<file path="src/rtl/bc_mac_seq_pkg.sv">
// Shared types and default sizing for the bit-serial MAC sequencer.
package bc_mac_seq_pkg;
  localparam int DEF_N     = 6;
  localparam int DEF_DW    = 8;
  localparam int DEF_ACC_W = 24;
  // Column sum must hold N full-scale activations.
  localparam int DEF_CW    = DEF_DW + $clog2(DEF_N);

  typedef enum logic [1:0] {IDLE, RUN, OUT} state_t;
endpackage

</file>
<file path="src/rtl/bc_mac_seq_col_sum.sv">
// N-input column reducer: per-lane weight-bit gating, 3:2 carry-save chain, final adder.
module mac_csa #(
  parameter int W = 11
) (
  input  logic [W-1:0] a,
  input  logic [W-1:0] b,
  input  logic [W-1:0] c,
  output logic [W-1:0] s,
  output logic [W-1:0] co
);
  logic [W-1:0] maj;
  assign s   = a ^ b ^ c;
  assign maj = (a & b) | (a & c) | (b & c);
  // Top carry bit is dropped: the true column sum always fits in W.
  assign co  = maj << 1;
endmodule

module mac_col_sum #(
  parameter int N  = 6,
  parameter int DW = 8,
  parameter int CW = 11
) (
  input  logic [N-1:0][DW-1:0] act,
  input  logic [N-1:0]         wbit,
  output logic [CW-1:0]        colsum
);
  logic [N-1:0][CW-1:0] col, s, c;

  for (genvar i = 0; i < N; i++) begin : g_gate
    assign col[i] = wbit[i] ? CW'(act[i]) : '0;
  end

  assign s[0] = col[0];
  assign c[0] = '0;
  for (genvar i = 1; i < N; i++) begin : g_csa
    mac_csa #(.W(CW)) u_csa (
      .a (s[i-1]),
      .b (c[i-1]),
      .c (col[i]),
      .s (s[i]),
      .co(c[i])
    );
  end

  assign colsum = s[N-1] + c[N-1];
endmodule

</file>
<file path="src/rtl/bc_mac_seq.sv">
// Bit-serial MAC sequencer: walks weight bits LSB-first, shift-adding column sums.
// Define BC_MAC_SIGNED_EN for two's-complement weights (MSB column subtracts).
module bc_mac_seq
  import bc_mac_seq_pkg::*;
#(
  parameter int N     = DEF_N,
  parameter int DW    = DEF_DW,
  parameter int ACC_W = DEF_ACC_W
) (
  input  logic              clk,
  input  logic              rst_n,
  input  logic              in_valid,
  output logic              in_ready,
  input  logic [N*DW-1:0]   in_act,
  input  logic [N*DW-1:0]   in_wgt,
  input  logic              in_last,
  output logic              out_valid,
  input  logic              out_ready,
  output logic [ACC_W-1:0]  out_acc,
  output logic              busy
);
  localparam int CW = DW + $clog2(N);
  localparam int BW = (DW > 1) ? $clog2(DW) : 1;
`ifdef BC_MAC_SIGNED_EN
  localparam bit SGN = 1'b1;
`else
  localparam bit SGN = 1'b0;
`endif

  state_t               state;
  logic [BW-1:0]        b;
  logic [N-1:0][DW-1:0] act_q, wgt_q;
  logic                 last_q;
  logic [ACC_W-1:0]     acc;
  logic [N-1:0]         wbit;
  logic [CW-1:0]        colsum;
  logic [ACC_W-1:0]     term;
  logic                 b_top;

  always_comb begin
    wbit = '0;
    for (int i = 0; i < N; i++) wbit[i] = wgt_q[i][b];
  end

  mac_col_sum #(.N(N), .DW(DW), .CW(CW)) u_col (
    .act   (act_q),
    .wbit  (wbit),
    .colsum(colsum)
  );

  assign b_top = (b == BW'(DW - 1));
  assign term  = ACC_W'(colsum) << b;

  always_ff @(posedge clk or negedge rst_n) begin
    if (!rst_n) begin
      state  <= IDLE;
      b      <= '0;
      act_q  <= '0;
      wgt_q  <= '0;
      last_q <= 1'b0;
      acc    <= '0;
    end else begin
      case (state)
        IDLE: if (in_valid) begin
          act_q  <= in_act;
          wgt_q  <= in_wgt;
          last_q <= in_last;
          b      <= '0;
          state  <= RUN;
        end
        RUN: begin
          acc <= (SGN && b_top) ? acc - term : acc + term;
          if (b_top) begin
            b     <= '0;
            state <= last_q ? OUT : IDLE;
          end else begin
            b <= b + 1'b1;
          end
        end
        OUT: if (out_ready) begin
          acc   <= '0;
          state <= IDLE;
        end
        default: state <= IDLE;
      endcase
    end
  end

  assign in_ready  = (state == IDLE);
  assign out_valid = (state == OUT);
  assign busy      = (state != IDLE);
  assign out_acc   = acc;
endmodule

</file>
<file path="config.mk">
export PLATFORM = ihp-sg13g2
export DESIGN_NAME = bc_mac_seq
export DESIGN_NICKNAME = d
export VERILOG_FILES = /design/src/rtl/bc_mac_seq_pkg.sv /design/src/rtl/bc_mac_seq_col_sum.sv /design/src/rtl/bc_mac_seq.sv
export SDC_FILE = /design/constraint.sdc
export NUM_CORES = 1
export LEC_CHECK = 0
export BUFFER_PORTS_ARGS = -buffer_cell sg13g2_buf_4
export CAP_MARGIN = 20
export CORE_AREA = 35 35 199 202
export DETAILED_ROUTE_END_ITERATION = 10
export DIE_AREA = 0 0 234 237
export GPL_TIMING_DRIVEN = 0
export HOLD_SLACK_MARGIN = 0.02
export PLACE_DENSITY = 0.87
export SLEW_MARGIN = 15
export SYNTH_ARGS = -nofsm -noshare
export SYNTH_HDL_FRONTEND = slang
export SYNTH_HIERARCHICAL = 1
export SYNTH_SLANG_ARGS = --single-unit
</file>
<file path="constraint.sdc">
create_clock -name clk -period 8.45 [get_ports clk]
set_input_delay 0.845 -clock clk [delete_from_list [all_inputs] [get_ports clk]]
set_output_delay 0.845 -clock clk [all_outputs]
set_load 0.02 [all_outputs]
</file>
Word level (Yosys, flattened, before mapping) --
Index checks and enable logic that the tools add are counted. Widths: inputs -> output; s select.
Operators by class: $lt $le $gt $ge 1, equality and inequality tests 6, $add $sub $neg 3, bitwise operators 30, reductions and logical operators 8, shift-type cells 1, mux-type cells 28
Operators with widths (count):
- $and 10x8->10 | 8
- $or 10x10->10 | 8
- $mux 8 | 6
- $pmux 24 s2 | 1
- $xor 11x11->11 | 4
- $and 10x10->10 | 4
- $xor 11x8->11 | 3
- $add 24x24->24 | 1
- $mux 24 | 1
- $shl 11x3->24 | 1
- $bmux 1 s3 | 6
- $add 11x11->11 | 1
- $xor 8x9->9 | 1
- $and 8x8->8 | 1
- $mux 2 | 4
- $xor 8x8->8 | 1
- $mux 1 | 6
- $mux 3 | 2
- $pmux 2 s3 | 1
- $pmux 3 s2 | 1
- $reduce_and 2->1 | 3
- $reduce_bool 2->1 | 3
- $lt 3x4->1 const B | 1
- $ne 2x2->1 const B | 2
- 7 further kinds | 7
Word-level totals: bits in registers 126, word-level logic and storage cells 93, output and inout bits 27, input bits 101

Logic depth before layout (Yosys ltp) --
Gate-level depths: netlist of the first run.
word-level depth 20, mapped depth 38, gate-level depth less buffers 32

Modules after synthesis --
The synthesis of the first run kept the hierarchy.
Modules (own cells, without submodules):
- bc_mac_seq | times used 1, area each 12583.9 sq um, seq. area each 6172.6 sq um, cells each 632
- mac_csa | times used 5, area each 569.7 sq um, seq. area each 0.0 sq um, cells each 54
- mac_col_sum | times used 1, area each 1422.5 sq um, seq. area each 0.0 sq um, cells each 136

Worst setup path after synthesis of the first run --
OpenSTA, ideal clock, no wires.
kind reg2reg, start register b[2], end register acc[22], in the netlist out_acc[22], path buffers 6, required time 8331 ps, period minus slack after synthesis 5478 ps, cell stages (with the launch flop) 38, path slack 2972 ps, library setup time 119 ps, arrival time 5359 ps, cell sequence dfrbpq_1 buf_8 buf_4 buf_2 buf_1 mux4_1 mux2_1 and2_1 xnor2_1 xnor2_1 xnor2_1 xnor2_1 xnor2_1 xnor2_1 xnor2_1 xnor2_1 xnor2_1 xnor2_1 [... 2 more ...] a21oi_2 and4_1 nor3_2 a21oi_2 nor4_2 mux4_1 mux2_1 buf_1 xnor2_1 nor4_1 nand4_1 or4_1 a22oi_1 nand3b_1 buf_4 and4_2 mux2_1 a21o_1
RTL lines:
- start: declaration | RTL line bc_mac_seq.sv:31 | logic [BW-1:0] b;
- start signal: assignment | RTL line bc_mac_seq.sv:77 | b <= b + 1'b1;
- end signal: assignment | RTL line bc_mac_seq.sv:72 | acc <= (SGN && b_top) ? acc - term : acc + term;
- end: declaration | RTL line bc_mac_seq.sv:34 | logic [ACC_W-1:0] acc;

==> flow_metrics.tcl, run 1 <==
set metrics [dict create \
    start_kind "flop" \
    final_util_pct 78.98 \
    clk_latency_ns 0.38 \
    worstSetupEndpointType "flop" \
    cts.clk_slew.worst_paths_ns 0.03 \
    final_common_cell "xnor2_1" \
    grt_pass1_wl_um 60020 \
    dp_slack_ns 1.278 \
    crit_type "flop to flop" \
    std_cell_rows 43 \
    routed_wl_um 39430 \
    relSlewSlack_pct 83.06 \
    slowest_stage "buf_1" \
    htree_levels 5 \
    cts_resized 0 \
    seq_area_frac_synth_pct 36.62 \
    dr_wl_metal3_um 16460 \
    final-max-slew-violation-count 0 \
    yosys_warnings 9 \
    syn2layout_area_growth_pct 24.66 \
    io_buffers 127 \
    timing.final.crit_share_pct 88.39 \
    wl_metal2_um 21120 \
    setup_slack_ns 0.9808 \
    worst_pin_slew_ns 0.4247 \
    cpMostUsedCell "xnor2_1" \
    die-area_um2 55460 \
    synth_area_um2 16860 \
    avgSynthCellArea_um2 16.24 \
    num_tap_cells 0 \
    hold_violations 0 \
    drt_first_pass_iters 5 \
    clk_path_buf_depth 3 \
    initial_core_util_pct 63.36 \
    cts_hold_buf 0 \
    nets 1427 \
    ant_nets 0 \
    cts_setup_buffers 0 \
    drv_fanout 1 \
    fin_crit_ns 7.469 \
    synth.distinct_cells 38 \
    yosys.area.top_type "dfrbpq_1" \
    grt_max_degree 17 \
    synthTopCellsByArea "dfrbpq_1, mux2_1, xnor2_1" \
    die_y_um 237 \
    status "complete, but fails checks" \
    path_max_fanout 8 \
    fmax_mhz 133.9 \
    core_um2 26600 \
    io_pins 128 \
    cp.arrival_ns 7.71 \
    drt-wirelength-per-cell_um 29.73 \
    setup_tns_ns 0 \
    hp-class "flop to flop" \
    setup_viol 0 \
    slowest_delay_ns 0.30 \
    worst_clock_skew_ns 0.02418 \
    gp_congestion 0.5371 \
    grt_pass1_vias 8349 \
    maxCapViolCount 0 \
    synthCells 1038 \
    cts_root_buffer "buf_8" \
    route.detailed.drc 0 \
    first_iter_violations 504 \
    synth_top_cell_area_share_pct 36.62 \
    antenna_found_initial 0 \
    rsz0062_at_grt "false" \
    ys_seq_elements 126 \
    viasPerCell 6.367 \
    violations "max-fanout violations" \
    worstPathRequired_ns 8.69 \
    layout-drive-gt1-share_pct 15.69 \
    overflow 0 \
    diodes 0 \
    clkSinkCount 126 \
    grt_usage_pct 9.372 \
    whs_ns 0.3158 \
    post-dp-hpwl_um 29280 \
    vias 8442 \
    cts_tree "done" \
    cts_inserted_buffers 49 \
    final_cell_mix "xnor2_1, buf_4, nor2_1" \
    die_w_um 234 \
    wl_metal4_um 1825 \
]
==> final timing paths <==
check	startpoint	to	slack, ns	depth (start not counted)
worst max-delay path	b[0]	out_acc[22]	0.98	41
worst min-delay path	act_q[13]	act_q[13]	0.32	1
worst max register to register	b[0]	out_acc[22]	0.98	41
worst min register to register	act_q[13]	act_q[13]	0.32	1
max in group asynchronous	rst_n	act_q[2]	6.60	6
min in group asynchronous	rst_n	last_q	1.04	3
==> cell type report <==
type | instances | area (um^2)
multi-input combinational | 814 | 9901
sequential | 126 | 6173
fill | 1008 | 5592
timing repair buffer | 175 | 2192
clock buffer | 49 | 1504
buffer | 56 | 542.5
tie | 68 | 493.5
inverter | 36 | 196.0
clock inverter | 2 | 10.89
==> stage by stage <==
step / area, um^2 / std cells
2_1_floorplan: 17310 / 1100
3_3_place_gp: 19150 / 1227
3_5_place_dp: 19500 / 1275
4_1_cts: 21010 / 1326
5_1_grt: 21010 / 1326
6_report: 21010 / 1326
==> metal layers <==
metal | vias to the layer above | share of wire, % | GRT usage, %
Metal5 | - | 0.061 | 0
Metal4 | 6 | 4.6 | 0.2188
Metal3 | 310 | 42 | 14.01
Metal2 | 3926 | 54 | 24.42
Metal1 | 4200 | - | -
==> flip-flops by register name, summed over array words and instances, names as in the netlist <==
signal and cells:
state 2, act_q 48, b 3, out_acc 24, last_q 1, wgt_q 48
==> cell usage after synthesis <==
library cell / count
buf_1: 38
and4_2: 1
and2_1: 65
nand2_1: 42
xnor2_1: 139
nor3_2: 3
or4_1: 3
and4_1: 4
nand4_1: 5
nor2_2: 4
xor2_1: 12
nor4_1: 7
nor2_1: 130
nand2b_1: 10
nand3_1: 23
mux4_1: 19
and3_1: 5
or2_1: 8
nor4_2: 1
nand3b_1: 10
a21o_1: 10
dfrbpq_1: 126
buf_2: 8
nand2_2: 1
inv_1: 36
a21oi_2: 4
buf_4: 7
a22oi_1: 21
a21oi_1: 78
or3_1: 6
nor2b_1: 11
tielo: 6
buf_8: 2
mux2_1: 122
a221oi_1: 12
nor3_1: 7
buf_16: 1
o21ai_1: 51
==> kinds of logic (layout without fill, tap and decap cells) <==
kind of cell              after synthesis  in the layout  synth area share, %
AOI/OAI and AO/OA                     176            176                10.43
xor gates and xnor gates              151            151                13.00
buffers and inverters                  92            318                4.381
DFF                                   126            126                36.62
muxes                                 141            141                17.43
other                                   6             68               0.2584
and+or+nand+nor                       346            346                17.88
==> critical path: cells and delay by family, from the launching register on <==
family | cells | cell delay (ns)
compound gates | 5 | 0.51
xor+xnor | 9 | 1.42
buf+inv | 10 | 1.90
flops | 1 | 0.21
mux | 5 | 1.04
simple gates | 12 | 2.21
Power of run 1 is not shown: default switching activity piles up to over one toggle a cycle in this logic, so the estimate is an artifact.
==> run 2: changes to the inputs <==
Settings changed: CORE_AREA 35 35 199 202 to 35 35 218 185, CTS_CLUSTER_SIZE set to 8, DIE_AREA 0 0 234 237 to 0 0 253 220, GPL_ROUTABILITY_DRIVEN set to 0.
==> flow_metrics.tcl, run 2 (synthesis results as in run 1) <==
set metrics [dict create \
    clk_latency_ns 0.37 \
    clk_path_buf_depth 3 \
    setup_viol 0 \
    route.detailed.drc 0 \
    violations "max-fanout violations" \
    ant_nets 0 \
    diodes 0 \
    drv_fanout 1 \
    die-area_um2 55660 \
    grt_usage_pct 9.028 \
    rsz0062_at_grt "false" \
    final_cell_mix "xnor2_1, buf_4, nor2_1" \
    die_w_um 253 \
    syn2layout_area_growth_pct 24.70 \
    core_um2 26270 \
    initial_core_util_pct 64.17 \
    cp.arrival_ns 7.57 \
    final_area_um2 21020 \
    final_common_cell "xnor2_1" \
    cts_tree "done" \
    fin_cells 1327 \
    worstSetupStartpoint "b[0]" \
    cts_resized 0 \
    relSlewSlack_pct 83.20 \
    status "complete, but fails checks" \
    clkSinkCount 126 \
    placed_cells 1276 \
    cts_hold_buf 0 \
    timing.final.crit_share_pct 86.60 \
    layout-drive-gt1-share_pct 15.67 \
    cts_setup_buffers 0 \
    reg2reg_from "b[0]" \
    worstSetupEndpointType "flop" \
    post-dp-hpwl_um 30200 \
    first_iter_violations 446 \
    dp_slack_ns 1.275 \
    setup_tns_ns 0 \
    viasPerCell 6.057 \
    vias 8038 \
    crit_type "flop to flop" \
    die_y_um 220 \
    worstSetupEndpoint "out_acc[22]" \
    cts.clk_slew.worst_paths_ns 0.03 \
    routed_wl_um 38660 \
    cts_root_buffer "buf_8" \
    hp-class "flop to flop" \
    slowest_delay_ns 0.31 \
    std_cell_rows 38 \
    final-max-slew-violation-count 0 \
    drt-wirelength-per-cell_um 29.13 \
    grt_pass1_wl_um 58050 \
    io_buffers 127 \
    nets 1428 \
    slowest_stage "nor4_2" \
    io_pins 128 \
    worstPathRequired_ns 8.70 \
    regToRegSetupSlack_ns 1.13 \
    path_max_fanout 8 \
    fmax_mhz 136.7 \
    grt_max_degree 17 \
    num_tap_cells 0 \
    worst_clock_skew_ns 0.006095 \
    antenna_found_initial 0 \
    setup_slack_ns 1.133 \
    r2r_cells 41 \
    overflow 0 \
    cts_inserted_buffers 49 \
    maxCapViolCount 0 \
    drt_first_pass_iters 4 \
    reg2reg_to "out_acc[22]" \
    cpMostUsedCell "xnor2_1" \
    hold_violations 0 \
    worst_pin_slew_ns 0.4213 \
    grt_pass1_vias 8119 \
    htree_levels 5 \
    fin_crit_ns 7.317 \
    start_kind "flop" \
    placed_area_um2 19500 \
]
[run 2: final cells by class]
cell class	instances	area (um^2)
Buffer	56	542.5
Fill cell	1037	5249
Inverter	36	196.0
Sequential cell	126	6173
Tie cell	68	493.5
Timing Repair Buffer	176	2199
Clock buffer	49	1504
Clock inverter	2	10.89
Multi-Input combinational cell	814	9901
[run 2: worst min-delay path by stage]
| stage | startpoint | endpoint | slack [ns] | cells after the start |
|---|---|---|---|---|
| detailed placement | last_q | state[1] | 0.31 | 2 |
| floorplan | last_q | state[1] | 0.27 | 2 |
| global placement | last_q | state[1] | 0.28 | 2 |
| finish | act_q[15] | act_q[15] | 0.31 | 1 |
| CTS | last_q | state[1] | 0.31 | 2 |
| global route | wgt_q[41] | wgt_q[41] | 0.32 | 1 |
[run 2: layer usage]
layer,vias up,routed length [um],track usage (%)
Metal1,4204,-,-
Metal2,3620,19980,21.90
Metal3,212,17640,14.93
Metal4,2,1038,0.007699
Metal5,-,1,0
[run 2: worst max-delay path, delay by kind of cell, from the launching register on]
family / cells / cell delay, ns
AND/OR/NAND/NOR: 11 / 2.01
buffers and inverters: 10 / 1.83
XOR/XNOR: 11 / 1.70
multiplexers: 5 / 1.04
AO/OA/AOI/OAI: 4 / 0.39
flip-flops: 1 / 0.21
[run 2: stage by stage]
stage	utilization, %	hold slack, ns
2_1_floorplan	-	0.2667
3_3_place_gp	72.90	0.2814
3_5_place_dp	74.25	0.3051
4_1_cts	80.02	0.3137
5_1_grt	80.02	0.3200
6_report	80.02	0.3140
Power of run 2 is left out for the same reason.
==> run 3: changes to the inputs <==
Settings changed: RECOVER_POWER set to 100.
Clock period 8.45 ns to 8.69 ns, I/O delays scaled along.
==> flow_metrics.tcl, run 3 (synthesis results as in run 1) <==
set metrics [dict create \
    die-area_um2 55660 \
    diodes 0 \
    syn2layout_area_growth_pct 22.90 \
    clkSinkCount 126 \
    drv_fanout 1 \
    vias 8042 \
    grt_pass1_vias 8119 \
    drt_first_pass_iters 4 \
    grt_usage_pct 9.028 \
    slowest_stage "dlygate4sd3_1" \
    final-max-slew-violation-count 0 \
    cts_resized 0 \
    worstPathRequired_ns 8.94 \
    cts_hold_buf 0 \
    clk_latency_ns 0.37 \
    io_buffers 127 \
    cts_setup_buffers 0 \
    cts_tree "done" \
    worst_pin_slew_ns 0.4116 \
    hold_start "act_q[15]" \
    start_kind "flop" \
    reg2reg_from "b[0]" \
    slowest_delay_ns 0.47 \
    worstSetupEndpointType "flop" \
    hold_violations 0 \
    clk_path_buf_depth 3 \
    drt-wirelength-per-cell_um 29.08 \
    worst_clock_skew_ns 0.007029 \
    worstSetupStartpoint "b[0]" \
    cts.clk_slew.worst_paths_ns 0.03 \
    post-dp-hpwl_um 30200 \
    setup_tns_ns 0 \
    die_y_um 220 \
    maxCapViolCount 0 \
    fmax_mhz 129.9 \
    crit_buf_inv 10 \
    route.detailed.drc 0 \
    antenna_found_initial 0 \
    layout-drive-gt1-share_pct 12.66 \
    cp.arrival_ns 7.94 \
    cpMostUsedCell "xnor2_1" \
    crit_type "flop to flop" \
    first_iter_violations 459 \
    htree_levels 5 \
    setup_viol 0 \
    std_cell_rows 38 \
    status "complete, but fails checks" \
    die_w_um 253 \
    nets 1428 \
    final_common_cell "xnor2_1" \
    io_pins 128 \
    overflow 0 \
    viasPerCell 6.060 \
    grt_max_degree 17 \
    cts_root_buffer "buf_8" \
    relSlewSlack_pct 83.59 \
    routed_wl_um 38590 \
    rsz0062_at_grt "false" \
    cpLargestDelayFamily "buffers and inverters" \
    fin_crit_ns 7.695 \
    timing.final.crit_share_pct 88.55 \
    path_max_fanout 8 \
    final_cell_mix "xnor2_1, nor2_1, dfrbpq_1" \
    ant_nets 0 \
    initial_core_util_pct 64.17 \
    core_um2 26270 \
    hp-class "flop to flop" \
    num_tap_cells 0 \
    grt_pass1_wl_um 58050 \
    violations "max-fanout violations" \
    cts_inserted_buffers 49 \
]
-- run 3: cell count changes in the layout (fill, tap and decap cells not counted) --
cell and change:
buf_1 +32, buf_4 -31, a21oi_1 +3, a21oi_2 -3
nor2_1 +3, nor2_2 -3, buf_16 -1, buf_8 -1
dlygate4sd3_1 +1, nor3_1 +1, nor3_2 -1
-- run 3: final cells by class --
| type | count | area [um^2] |
|---|---|---|
| fill | 1075 | 5554 |
| tie | 68 | 493.5 |
| timing repair buffer | 176 | 1996 |
| multi-input combinational | 814 | 9867 |
| inverter | 36 | 196.0 |
| clock buffer | 49 | 1504 |
| clock inverter | 2 | 10.89 |
| sequential | 126 | 6173 |
| buffer | 56 | 475.4 |
-- run 3: path summary, 6_finish.rpt --
kind | slack (ns) | end | cells after the start
min | 0.31 | act_q[15] | 1
max | 0.99 | out_acc[22] | 41
max reg2reg | 0.99 | out_acc[22] | 41
min in group asynchronous | 0.98 | act_q[46] | 2
min reg2reg | 0.31 | act_q[15] | 1
max in group asynchronous | 6.99 | act_q[3] | 5
-- run 3: stage by stage --
step / utilization (%) / std cells / area, um^2 / hold WS [ns] / setup WS (ns)
after global placement: 72.90 / 1227 / 19150 / 0.2814 / 2.320
final: 78.86 / 1327 / 20720 / 0.3140 / 0.9947
after floorplan: - / 1100 / 17310 / 0.2667 / 3.212
after CTS: 80.02 / 1327 / 21020 / 0.3137 / 1.441
after detailed placement: 74.25 / 1276 / 19500 / 0.3051 / 1.515
after global routing: 78.86 / 1327 / 20720 / 0.3200 / 0.4607
-- run 3: layer usage --
metal / wire length [um] / vias to the layer above / GRT usage (%)
Metal3: 17630 / 185 / 14.93
Metal2: 19880 / 3644 / 21.90
Metal1: - / 4211 / -
Metal4: 1072 / 2 / 0.007699
Metal5: 1 / - / 0
Power of run 3 is left out for the same reason.
